`src/rtl/pipeline_hazard_ctrl_pkg.sv`:
```
`default_nettype none
// ============================================================================
// Module  : pipeline_hazard_ctrl_pkg
// Brief   : Shared pipeline definitions: hazard FSM state codes, zero register.
// Revision: 1.0
// ============================================================================
package pipeline_hazard_ctrl_pkg;

  localparam logic [1:0] RUN      = 2'd0;
  localparam logic [1:0] MEM_WAIT = 2'd1;
  localparam logic [1:0] FLUSH    = 2'd2;

  localparam logic [4:0] REG_X0   = 5'd0;

endpackage
`default_nettype wire

```
`src/rtl/pipeline_hazard_ctrl_load_use_detect.sv`:
```
`default_nettype none
// ============================================================================
// Module  : load_use_detect
// Brief   : Flags a decode-stage read of a register still being loaded in execute.
// Revision: 1.0
// ============================================================================
module load_use_detect
  import pipeline_hazard_ctrl_pkg::*;
(
  input  logic [4:0] ifid_rs1,
  input  logic [4:0] ifid_rs2,
  input  logic       ifid_use_rs1,
  input  logic       ifid_use_rs2,
  input  logic [4:0] idex_rd,
  input  logic       idex_mem_read,
  output logic       hazard
);

  logic w_rs1_hit;
  logic w_rs2_hit;

  assign w_rs1_hit = ifid_use_rs1 && (idex_rd == ifid_rs1);
  assign w_rs2_hit = ifid_use_rs2 && (idex_rd == ifid_rs2);

  // x0 is hardwired zero, so a load targeting it never produces a dependency
  assign hazard = idex_mem_read && (idex_rd != REG_X0) && (w_rs1_hit || w_rs2_hit);

endmodule
`default_nettype wire

```
`src/rtl/pipeline_hazard_ctrl.sv`:
```
`default_nettype none
// ============================================================================
// Module  : pipeline_hazard_ctrl
// Brief   : Stall/flush/freeze control for an in-order pipeline, with counters.
// Revision: 1.0
// ============================================================================
module pipeline_hazard_ctrl
  import pipeline_hazard_ctrl_pkg::*;
#(
  parameter int unsigned FLUSH_CYCLES = 1,
  parameter int unsigned MEM_TIMEOUT  = 255
) (
  input  logic        clk,
  input  logic        rst,
  input  logic [4:0]  ifid_rs1,
  input  logic [4:0]  ifid_rs2,
  input  logic        ifid_use_rs1,
  input  logic        ifid_use_rs2,
  input  logic [4:0]  idex_rd,
  input  logic        idex_mem_read,
  input  logic        ex_mispredict,
  input  logic        dmem_req,
  input  logic        dmem_ready,
  output logic        pc_en,
  output logic        pc_redirect,
  output logic        ifid_en,
  output logic        ifid_flush,
  output logic        idex_en,
  output logic        idex_flush,
  output logic        exmem_en,
  output logic [31:0] stall_count,
  output logic [31:0] flush_count,
  output logic        mem_timeout_err
);

  localparam logic [2:0]  c_flush_load = FLUSH_CYCLES[2:0];
  localparam logic [15:0] c_timeout    = MEM_TIMEOUT[15:0];

  logic [1:0]  r_state;
  logic [1:0]  w_next_state;
  logic [2:0]  r_residual;
  logic [2:0]  w_next_residual;
  logic [15:0] r_wait_cnt;
  logic [31:0] r_stall_count;
  logic [31:0] r_flush_count;
  logic        r_timeout_err;
  logic        w_freeze;
  logic        w_in_flush;
  logic        w_load_use;

  load_use_detect u_load_use_detect (
    .ifid_rs1      (ifid_rs1),
    .ifid_rs2      (ifid_rs2),
    .ifid_use_rs1  (ifid_use_rs1),
    .ifid_use_rs2  (ifid_use_rs2),
    .idex_rd       (idex_rd),
    .idex_mem_read (idex_mem_read),
    .hazard        (w_load_use)
  );

  assign w_freeze = dmem_req && !dmem_ready;
  // A freeze taken mid-flush parks in MEM_WAIT with the residual intact
  assign w_in_flush = (r_residual != 3'd0) && ((r_state == FLUSH) || (r_state == MEM_WAIT));

  always_ff @(posedge clk or posedge rst) begin
    if (rst) begin
      r_state    <= RUN;
      r_residual <= 3'd0;
    end else begin
      r_state    <= w_next_state;
      r_residual <= w_next_residual;
    end
  end

  always_comb begin
    w_next_state    = RUN;
    w_next_residual = r_residual;
    if (w_freeze) begin
      w_next_state = MEM_WAIT;
    end else if (ex_mispredict) begin
      w_next_residual = c_flush_load;
      w_next_state    = (c_flush_load != 3'd0) ? FLUSH : RUN;
    end else if (w_in_flush) begin
      w_next_residual = r_residual - 3'd1;
      w_next_state    = (r_residual == 3'd1) ? RUN : FLUSH;
    end
  end

  always_comb begin
    pc_en       = 1'b1;
    pc_redirect = 1'b0;
    ifid_en     = 1'b1;
    ifid_flush  = 1'b0;
    idex_en     = 1'b1;
    idex_flush  = 1'b0;
    exmem_en    = 1'b1;
    if (w_freeze) begin
      pc_en    = 1'b0;
      ifid_en  = 1'b0;
      idex_en  = 1'b0;
      exmem_en = 1'b0;
    end else if (ex_mispredict) begin
      pc_redirect = 1'b1;
      ifid_flush  = 1'b1;
      idex_flush  = 1'b1;
    end else if (w_in_flush) begin
      ifid_flush = 1'b1;
    end else if (w_load_use) begin
      pc_en      = 1'b0;
      ifid_en    = 1'b0;
      idex_flush = 1'b1;
    end
  end

  always_ff @(posedge clk or posedge rst) begin
    if (rst) begin
      r_wait_cnt    <= 16'd0;
      r_timeout_err <= 1'b0;
      r_stall_count <= 32'd0;
      r_flush_count <= 32'd0;
    end else begin
      if (w_freeze) begin
        if (r_wait_cnt != c_timeout) begin
          r_wait_cnt <= r_wait_cnt + 16'd1;
        end
        if ((r_wait_cnt + 16'd1) == c_timeout) begin
          r_timeout_err <= 1'b1;
        end
      end else begin
        r_wait_cnt <= 16'd0;
      end
      if (!pc_en) begin
        r_stall_count <= r_stall_count + 32'd1;
      end
      if (pc_redirect) begin
        r_flush_count <= r_flush_count + 32'd1;
      end
    end
  end

  assign stall_count     = r_stall_count;
  assign flush_count     = r_flush_count;
  assign mem_timeout_err = r_timeout_err;

endmodule
`default_nettype wire

```
`config.mk`:
```
export PLATFORM = ihp-sg13g2
export DESIGN_NAME = pipeline_hazard_ctrl
export DESIGN_NICKNAME = d
export VERILOG_FILES = /design/src/rtl/pipeline_hazard_ctrl_pkg.sv /design/src/rtl/pipeline_hazard_ctrl_load_use_detect.sv /design/src/rtl/pipeline_hazard_ctrl.sv
export SDC_FILE = /design/constraint.sdc
export NUM_CORES = 1
export LEC_CHECK = 0
export BUFFER_PORTS_ARGS = -buffer_cell sg13g2_buf_2
export CAP_MARGIN = 40
export CORE_ASPECT_RATIO = 0.6
export CORE_UTILIZATION = 33
export DETAILED_ROUTE_END_ITERATION = 12
export GPL_ROUTABILITY_DRIVEN = 0
export PLACE_DENSITY_LB_ADDON = 0.05
export SYNTH_ARGS = -nofsm -noshare
export SYNTH_HDL_FRONTEND = slang
export SYNTH_HIERARCHICAL = 1
export SYNTH_SLANG_ARGS = --single-unit
```
`constraint.sdc`:
```
create_clock -name clk -period 2.3 [get_ports clk]
set_input_delay 0.23 -clock clk [delete_from_list [all_inputs] [get_ports clk]]
set_output_delay 0.23 -clock clk [all_outputs]
set_load 0.05 [all_outputs]
```
`ihp-sg13g2_excerpts/config.mk`:
```
# Some lines of ihp-sg13g2/config.mk
# A value set with ?= is a default, which the design's own settings replace.
export DONT_USE_CELLS += \
sg13g2_lgcp_1 \
sg13g2_sighold \
sg13g2_slgcp_1 \
sg13g2_dfrbp_2
export CORE_MARGIN ?= 17.5
export PLACE_DENSITY ?= 0.65
export MIN_ROUTING_LAYER    ?= Metal2
export MAX_ROUTING_LAYER    ?= Metal5
```
`ihp-sg13g2_excerpts/tech.lef`:
```
# Some lines of ihp-sg13g2/lef/sg13g2_tech.lef
LAYER Metal2
  TYPE ROUTING ;
  DIRECTION VERTICAL ;
  PITCH 0.48 ;
  WIDTH 0.20 ;
END Metal2
LAYER Metal3
  TYPE ROUTING ;
  DIRECTION HORIZONTAL ;
  PITCH 0.42 ;
  WIDTH 0.20 ;
END Metal3
LAYER Metal4
  TYPE ROUTING ;
  DIRECTION VERTICAL ;
  PITCH 0.48 ;
  WIDTH 0.20 ;
END Metal4
LAYER Metal5
  TYPE ROUTING ;
  DIRECTION HORIZONTAL ;
  PITCH 0.42 ;
  WIDTH 0.20 ;
END Metal5
# Some lines of ihp-sg13g2/lef/sg13g2_stdcell.lef
SITE CoreSite
  CLASS CORE ;
  SIZE 0.48 BY 3.78 ;
END CoreSite
```
`ihp-sg13g2_excerpts/setRC.tcl`:
```
# Some lines of ihp-sg13g2/setRC.tcl
# kohm/um and pF/um, for estimates until the routed wires are extracted.
set_layer_rc -layer Metal2 -resistance 2.53519E-03 -capacitance 1.69121E-04
set_layer_rc -layer Metal3 -resistance 1.54329E-03 -capacitance 1.82832E-04
set_layer_rc -layer Metal4 -resistance 6.31424E-04 -capacitance 1.66454E-04
set_layer_rc -layer Metal5 -resistance 6.84051E-04 -capacitance 8.57431E-05
set_wire_rc -signal -resistance 2.07259E-03 -capacitance 1.73072E-04
set_wire_rc -clock -resistance 2.48603E-03 -capacitance 1.44812E-04
```
`ihp-sg13g2_excerpts/cells.lib`:
```
/* An excerpt, not the whole library; the values are those that the flow read. It holds, for a
   selection of cell families, the type with the most instances after synthesis. It also covers part
   of the worst setup path after layout. Delay tables are given for some arcs of that path, cut to
   the rows and columns near its slews and loads. Where several tables fit an arc's edges, the
   slowest sets its delay; tables that set no delay on this path are left out. Other cells,
   attributes and tables are omitted. */
/* ihp-sg13g2/lib/sg13g2_stdcell_typ_1p20V_25C.lib */
library (sg13g2_stdcell_typ_1p20V_25C) {
  delay_model : table_lookup;
  capacitive_load_unit (1,pf);
  leakage_power_unit : "1pW";
  time_unit : "1ns";
  voltage_unit : "1V";
  input_threshold_pct_fall : 50;
  input_threshold_pct_rise : 50;
  nom_temperature : 25;
  nom_voltage : 1.2;
  output_threshold_pct_fall : 50;
  output_threshold_pct_rise : 50;
  slew_lower_threshold_pct_fall : 20;
  slew_lower_threshold_pct_rise : 20;
  slew_upper_threshold_pct_fall : 80;
  slew_upper_threshold_pct_rise : 80;
  operating_conditions (sg13g2_stdcell_typ_1p20V_25C) {
    process : 1;
    temperature : 25;
    voltage : 1.2;
  }
  lu_table_template (TIMING_DELAY_7x7ds1) {
    variable_1 : input_net_transition;
    variable_2 : total_output_net_capacitance;
  }
  cell (sg13g2_a21oi_1) {
    area : 9.072;
    pin (Y) {
      direction : "output";
      function : "!((A1*A2)+B1)";
      timing () {
        related_pin : "A2";
        timing_sense : negative_unate;
        timing_type : combinational;
        cell_rise (TIMING_DELAY_7x7ds1) {
          index_1 ("0.0186, 0.0966, 0.174");
          index_2 ("0.001, 0.0234");
          values ( \
            "0.0549455, 0.186451", \
            "0.0831245, 0.219637", \
            "0.100136, 0.247476" \
          );
        }
      }
    }
    pin (A1) {
      direction : "input";
      capacitance : 0.00301392;
      rise_capacitance : 0.00298592;
      fall_capacitance : 0.00304192;
    }
    pin (A2) {
      direction : "input";
      capacitance : 0.00304949;
      rise_capacitance : 0.00309582;
      fall_capacitance : 0.00300316;
    }
    pin (B1) {
      direction : "input";
      capacitance : 0.00287829;
      rise_capacitance : 0.0029488;
      fall_capacitance : 0.00280779;
    }
  }
  cell (sg13g2_buf_1) {
    area : 7.2576;
    pin (X) {
      direction : "output";
      function : "A";
      timing () {
        related_pin : "A";
        timing_sense : positive_unate;
        timing_type : combinational;
        cell_rise (TIMING_DELAY_7x7ds1) {
          index_1 ("0.174, 0.3294");
          index_2 ("0.001, 0.0234, 0.039, 0.0648");
          values ( \
            "0.103788, 0.170779, 0.214343, 0.286279", \
            "0.132908, 0.202704, 0.246186, 0.317797" \
          );
        }
      }
    }
    pin (A) {
      direction : "input";
      capacitance : 0.00226339;
      rise_capacitance : 0.00229273;
      fall_capacitance : 0.00223405;
    }
  }
  cell (sg13g2_dfrbpq_1) {
    area : 48.9888;
    cell_leakage_power : 510.516;
    pin (Q) {
      direction : "output";
      function : "IQ";
    }
    pin (CLK) {
      direction : "input";
      capacitance : 0.00276968;
      rise_capacitance : 0.00296935;
      fall_capacitance : 0.00253673;
    }
    pin (D) {
      direction : "input";
      capacitance : 0.00141962;
      rise_capacitance : 0.00140953;
      fall_capacitance : 0.00142972;
    }
    pin (RESET_B) {
      direction : "input";
      capacitance : 0.00508666;
      rise_capacitance : 0.00509659;
      fall_capacitance : 0.00507838;
    }
    ff (IQ,IQN) {
      clear : "RESET_B'";
      clocked_on : "CLK";
      next_state : "D";
    }
  }
  cell (sg13g2_inv_1) {
    area : 5.4432;
    pin (Y) {
      direction : "output";
      function : "!(A)";
      timing () {
        related_pin : "A";
        timing_sense : negative_unate;
        timing_type : combinational;
        cell_fall (TIMING_DELAY_7x7ds1) {
          index_1 ("0.0966, 0.174");
          index_2 ("0.001, 0.0234, 0.039");
          values ( \
            "0.0396842, 0.11785, 0.155482", \
            "0.0504068, 0.151895, 0.196172" \
          );
        }
      }
    }
    pin (A) {
      direction : "input";
      capacitance : 0.00286745;
      rise_capacitance : 0.0029192;
      fall_capacitance : 0.00281571;
    }
  }
  cell (sg13g2_nand2_1) {
    area : 7.2576;
    cell_leakage_power : 81.2456;
    pin (Y) {
      direction : "output";
      function : "!(A*B)";
    }
    pin (A) {
      direction : "input";
      capacitance : 0.00288593;
      rise_capacitance : 0.00292764;
      fall_capacitance : 0.00284422;
    }
    pin (B) {
      direction : "input";
      capacitance : 0.00297812;
      rise_capacitance : 0.00309603;
      fall_capacitance : 0.0028602;
    }
  }
  cell (sg13g2_nand3_1) {
    area : 9.072;
    pin (Y) {
      direction : "output";
      function : "!(A*B*C)";
      timing () {
        related_pin : "B";
        timing_sense : negative_unate;
        timing_type : combinational;
        cell_fall (TIMING_DELAY_7x7ds1) {
          index_1 ("0.0186, 0.0966, 0.174");
          index_2 ("0.001, 0.0234, 0.039");
          values ( \
            "0.0533148, 0.188643, 0.281644", \
            "0.0793009, 0.223065, 0.316535", \
            "0.0964369, 0.254611, 0.349713" \
          );
        }
      }
    }
    pin (A) {
      direction : "input";
      capacitance : 0.00287977;
      rise_capacitance : 0.00291574;
      fall_capacitance : 0.0028438;
    }
    pin (B) {
      direction : "input";
      capacitance : 0.00300949;
      rise_capacitance : 0.00311491;
      fall_capacitance : 0.00290407;
    }
    pin (C) {
      direction : "input";
      capacitance : 0.00297917;
      rise_capacitance : 0.00310025;
      fall_capacitance : 0.00285809;
    }
  }
  cell (sg13g2_nand4_1) {
    area : 10.8864;
    pin (Y) {
      direction : "output";
      function : "!(A*B*C*D)";
      timing () {
        related_pin : "D";
        timing_sense : negative_unate;
        timing_type : combinational;
        cell_fall (TIMING_DELAY_7x7ds1) {
          index_1 ("0.0186, 0.0966, 0.174");
          index_2 ("0.001, 0.0234, 0.039");
          values ( \
            "0.0829563, 0.26089, 0.383439", \
            "0.108794, 0.289985, 0.412895", \
            "0.1265, 0.313436, 0.436884" \
          );
        }
      }
    }
    pin (A) {
      direction : "input";
      capacitance : 0.00287103;
      rise_capacitance : 0.00290247;
      fall_capacitance : 0.00283958;
    }
    pin (B) {
      direction : "input";
      capacitance : 0.00301034;
      rise_capacitance : 0.00310698;
      fall_capacitance : 0.00291369;
    }
    pin (C) {
      direction : "input";
      capacitance : 0.00302907;
      rise_capacitance : 0.00313842;
      fall_capacitance : 0.00291972;
    }
    pin (D) {
      direction : "input";
      capacitance : 0.00299934;
      rise_capacitance : 0.00312127;
      fall_capacitance : 0.00287742;
    }
  }
  cell (sg13g2_nor3_1) {
    area : 9.072;
    pin (Y) {
      direction : "output";
      function : "!(A+B+C)";
      timing () {
        related_pin : "B";
        timing_sense : negative_unate;
        timing_type : combinational;
        cell_rise (TIMING_DELAY_7x7ds1) {
          index_1 ("0.0186, 0.0966, 0.174");
          index_2 ("0.001, 0.0234");
          values ( \
            "0.0713288, 0.270165", \
            "0.0964829, 0.298894", \
            "0.112423, 0.325133" \
          );
        }
      }
    }
    pin (A) {
      direction : "input";
      capacitance : 0.00301098;
      rise_capacitance : 0.00297013;
      fall_capacitance : 0.00305182;
    }
    pin (B) {
      direction : "input";
      capacitance : 0.00302226;
      rise_capacitance : 0.00301265;
      fall_capacitance : 0.00303188;
    }
    pin (C) {
      direction : "input";
      capacitance : 0.00289876;
      rise_capacitance : 0.00297618;
      fall_capacitance : 0.00282134;
    }
  }
  cell (sg13g2_xnor2_1) {
    area : 14.5152;
    cell_leakage_power : 194.767;
    pin (Y) {
      direction : "output";
      function : "!(A^B)";
      timing () {
        related_pin : "B";
        timing_sense : positive_unate;
        timing_type : combinational;
        when : "A";
        cell_fall (TIMING_DELAY_7x7ds1) {
          index_1 ("0.0186, 0.0966, 0.174, 0.3294");
          index_2 ("0.001, 0.0234, 0.039");
          values ( \
            "0.0719399, 0.16319, 0.226812", \
            "0.103958, 0.197621, 0.261463", \
            "0.124748, 0.219568, 0.283388", \
            "0.154555, 0.252014, 0.315671" \
          );
        }
      }
    }
    pin (A) {
      direction : "input";
      capacitance : 0.00562179;
      rise_capacitance : 0.00565498;
      fall_capacitance : 0.0055886;
    }
    pin (B) {
      direction : "input";
      capacitance : 0.00508831;
      rise_capacitance : 0.00510961;
      fall_capacitance : 0.00506701;
    }
  }
}
```
The excerpt's cells in the synthesized netlist

Instances and area:

| library cell                  | number | total area (um^2) |
|---|---|---|
| dfrbpq_1                      | 86     | 4,213.0 |
| xnor2_1                       | 61     | 885.4 |
| nand2_1                       | 35     | 254.0 |
| nand3_1                       | 26     | 235.9 |
| nand4_1                       | 21     | 228.6 |
| inv_1                         | 19     | 103.4 |
| nor3_1                        | 13     | 117.9 |
| a21oi_1                       | 12     | 108.9 |
| buf_1                         | 5      | 36.3 |
| types not in the excerpt (21) | 101    | 1,226.5 |
| all cells                     | 379    | 7,410.0 |

Slew, load and delay along the final worst setup path

Loads are pin plus wire capacitance. Wire resistance can move a delay away from a plain table lookup.

Path kind: input to register
Arrival at the input port: 0.2300 ns

Arcs:

| library cell | timing arc | edges        | wire delay to the input (ns) | slew at the input (ns) | fanout | load capacitance (pF) | cell delay (ns) | arrival at the output (ns) |
|---|---|---|---|---|---|---|---|---|
| buf_2        | A to X     | fall to fall | 0.0000                       | 0.0001                 | 3      | 0.0194                | 0.0770          | 0.3070 |
| xor2_1       | A to X     | fall to fall | 0.0001                       | 0.0410                 | 1      | 0.0092                | 0.1186          | 0.4258 |
| nor4_2       | A to Y     | fall to rise | 0.0001                       | 0.0728                 | 1      | 0.0041                | 0.1476          | 0.5735 |
| nand3_1      | B to Y     | rise to fall | 0.0000                       | 0.1003                 | 1      | 0.0039                | 0.0990          | 0.6725 |
| a21oi_1      | A2 to Y    | fall to rise | 0.0000                       | 0.0641                 | 2      | 0.0100                | 0.1251          | 0.7976 |
| inv_1        | A to Y     | rise to fall | 0.0002                       | 0.1079                 | 1      | 0.0037                | 0.0512          | 0.8490 |
| nor3_1       | B to Y     | fall to rise | 0.0000                       | 0.0338                 | 2      | 0.0087                | 0.1450          | 0.9941 |
| a21oi_1      | A2 to Y    | rise to fall | 0.0001                       | 0.1462                 | 2      | 0.0195                | 0.1764          | 1.1706 |
| nor4_2       | A to Y     | fall to rise | 0.0006                       | 0.1388                 | 4      | 0.0159                | 0.2358          | 1.4070 |
| buf_1        | A to X     | rise to rise | 0.0001                       | 0.1902                 | 8      | 0.0386                | 0.2160          | 1.6231 |
| nand4_1      | D to Y     | rise to fall | 0.0009                       | 0.1631                 | 1      | 0.0064                | 0.1687          | 1.7927 |
| xnor2_1      | B to Y     | fall to fall | 0.0001                       | 0.1106                 | 1      | 0.0021                | 0.1124          | 1.9052 |

Arrival: 1.9052 ns
Data required time: 2.4790 ns
Slack: 0.5738 ns

==> metrics.txt <==
class of the tightest hold or removal check in -> reg; Worst setup SP type input pin; post-layout total power 4240 uW; P_leak 0.849 uW; layout overhead on the synthesized area 22.7%; primary flip-flop cell chosen by synthesis mapping sg13g2_dfrbpq_1; starting density of the core 0.339; result of the run finished, violations left; share of final-layout standard cells stronger than drive strength 1 0.238; Final period util 0.751; post-synthesis instance area 7410 um2; arrival time of the worst setup path 1910 ps; Power Dens Cells 467 nW/um2; global-route wire length before repair 21,200 um; DRC errors left 0; number of cells after detailed placement 482; Seq/Total Area, Yosys 0.569; number of I/O port buffers 94; Critical Path RT 2480 ps; VDD IR-drop max 5290 uV; clock sink count 86; final worst-path setup slack 574 ps; achievable frequency 579 MHz; number of max-fanout violations in the final report 1; core utilization of the finished layout 0.416; total gr overflow 0; cell types occupying the most area after synthesis sg13g2_dfrbpq_1, sg13g2_xnor2_1, sg13g2_xor2_1, sg13g2_nand2_1, sg13g2_nand3_1; TritonCTS clock tree built; cts-stage hold buffer count 0; number of max-slew violations in the final report 0; area of the die 34,500 um2; filler-free cell count of the finished design 509; Tmin final 1730 ps; Well-Tap Cells 0; die boundary width 228 um; Max Clock Skew 13.8 ps; final WL 13,600 um; vias in the first global route 3,296; DR iter-0 viols 78; Slowest cell on crit path sg13g2_nor4_2; die height 151 um; unrepaired setup endpoints after global routing false; Slowest Stage Delay on Critical Path 240 ps; antenna violations before repair 0; io pins 95; number of buffers created by CTS 17; syn_area_per_cell 19.6 um2; most frequent cells after synthesis sg13g2_dfrbpq_1, sg13g2_xnor2_1, sg13g2_nand2_1, sg13g2_nor2_1, sg13g2_nand3_1; post-detailed-placement half-perimeter wirelength 10,800 um; average wire per standard cell 26.8 um; area share of the leading cell type in the synthesized netlist 0.569; placement-stage worst setup slack 247 ps; most numerous cell in the Yosys netlist sg13g2_dfrbpq_1; Syn Inst Count 379; total of flip-flops plus latches after synthesis 86; Clock Latency Late Sink 300 ps; final setup fails 0; Worst slew margin 0.871; Max H-tree Level 4; Final Hold Violating Endpoints 0; setup bufs post-CTS 0; Diodes inserted 0; post-synth net total 402; Yosys cell types 30; Core Footprint 21,900 um2; warnings from Yosys 4; post-layout net count 524; biggest fanout along the worst timing path 8; library cell with the largest summed area after synthesis sg13g2_dfrbpq_1; max-cap violation count 0; DR pass1 iterations 4; largest net degree at the start of global routing 17; Post-Route Setup TNS 0 ps; total global-route track usage 0.0548; slew at the pin with the worst max-slew slack 324 ps; kind of end point of the critical path register; root cell of the clock tree sg13g2_buf_8; type of the setup path with the least slack in -> reg; via count 2,952; Resized Gates After CTS 0; Avg Vias per Cell 5.80; worst-case clock buffer depth 2; Post-DRT Antenna Nets 0; violations in the final reports fanout limit; clock-pin slew reported for the worst setup and hold paths after clock tree synthesis 30 ps; number of placement rows 30; critical-path cell list buf_2 > xor2_1 > nor4_2 > nand3_1 > a21oi_1 > inv_1 > nor3_1 > a21oi_1 > nor4_2 > buf_1 > nand4_1 > xnor2_1
## area by class of cell
type / count / area [um2]
inverters: 20 / 122
multi-input cells: 264 / 2970
repair buffers: 112 / 983
flip-flops and latches: 86 / 4210
fillers: 1342 / 12800
clock buffers: 17 / 749
clock inverters: 10 / 54.4
## logic make-up after synthesis
family / Yosys count / share of synthesized area
XOR/XNOR: 86 / 0.168
buffers and inverters: 29 / 0.0301
flip-flops: 86 / 0.569
AO/OA/AOI/OAI: 20 / 0.0250
multiplexers: 2 / 0.00490
AND/OR/NAND/NOR: 156 / 0.203
## worst max-delay path, delay by kind of cell
family / cells / cell delay, ps
buffers and inverters: 3 / 350
AND/OR/NAND/NOR: 5 / 810
XOR/XNOR: 2 / 230
AO/OA/AOI/OAI: 2 / 310
## registers in the layout (all words and copies together) (netlist names)
signal           count
flush_count         32
r_residual           3
mem_timeout_err      1
r_wait_cnt          16
r_state              2
stall_count         32
## report_power, final
group          internal, uW  switching, uW
clock network          1050            479
logic                   141            310
registers              2170           91.2
## metal layers
metal   part of all wire  GRT usage  wire length (um)
Metal4            0.0023          0                31
Metal2              0.45      0.110              6190
Metal5                 0          0                 0
Metal3              0.54      0.109              7400
## worst paths after layout
path                                      start              end  slack (ps)  cells past startpoint
worst max-delay path                 idex_rd[1]  stall_count[27]         570                     12
worst min-delay path              ex_mispredict    r_residual[2]         230                      3
worst max register to register   flush_count[0]  flush_count[23]         670                      6
worst min register to register  stall_count[31]  stall_count[31]         280                      1
max in group asynchronous                   rst   stall_count[1]        1430                      4
min in group asynchronous                   rst  flush_count[22]         330                      2
## stage by stage
step / hold slack [ps] / cell area (um2)
final: 228 / 9100
after global routing: 226 / 9100
after detailed placement: 267 / 8290
after floorplan: 276 / 7410
after global placement: 264 / 8290
after CTS: 219 / 9100
## cells in the final DEF (no fill, tap or decap)
master,n
sg13g2_nor2b_1,1
sg13g2_or3_1,2
sg13g2_a21o_1,1
sg13g2_and3_2,1
sg13g2_and2_1,3
sg13g2_inv_1,29
sg13g2_and4_2,1
sg13g2_buf_1,18
sg13g2_nand2_1,35
sg13g2_nand2b_1,2
sg13g2_inv_8,1
sg13g2_nor4_2,6
sg13g2_nor3_1,13
sg13g2_or4_2,1
sg13g2_xor2_1,25
sg13g2_buf_16,16
sg13g2_and4_1,5
sg13g2_nor2_1,27
sg13g2_mux2_1,2
sg13g2_xnor2_1,61
sg13g2_or2_1,3
sg13g2_buf_8,1
sg13g2_nand3_1,26
sg13g2_o21ai_1,7
sg13g2_buf_2,94
sg13g2_and3_1,4
sg13g2_nor4_1,2
sg13g2_dfrbpq_1,86
sg13g2_nand4_1,21
sg13g2_a21oi_1,12
sg13g2_or4_1,3
Note: power is estimated with default switching activity, not from simulation.
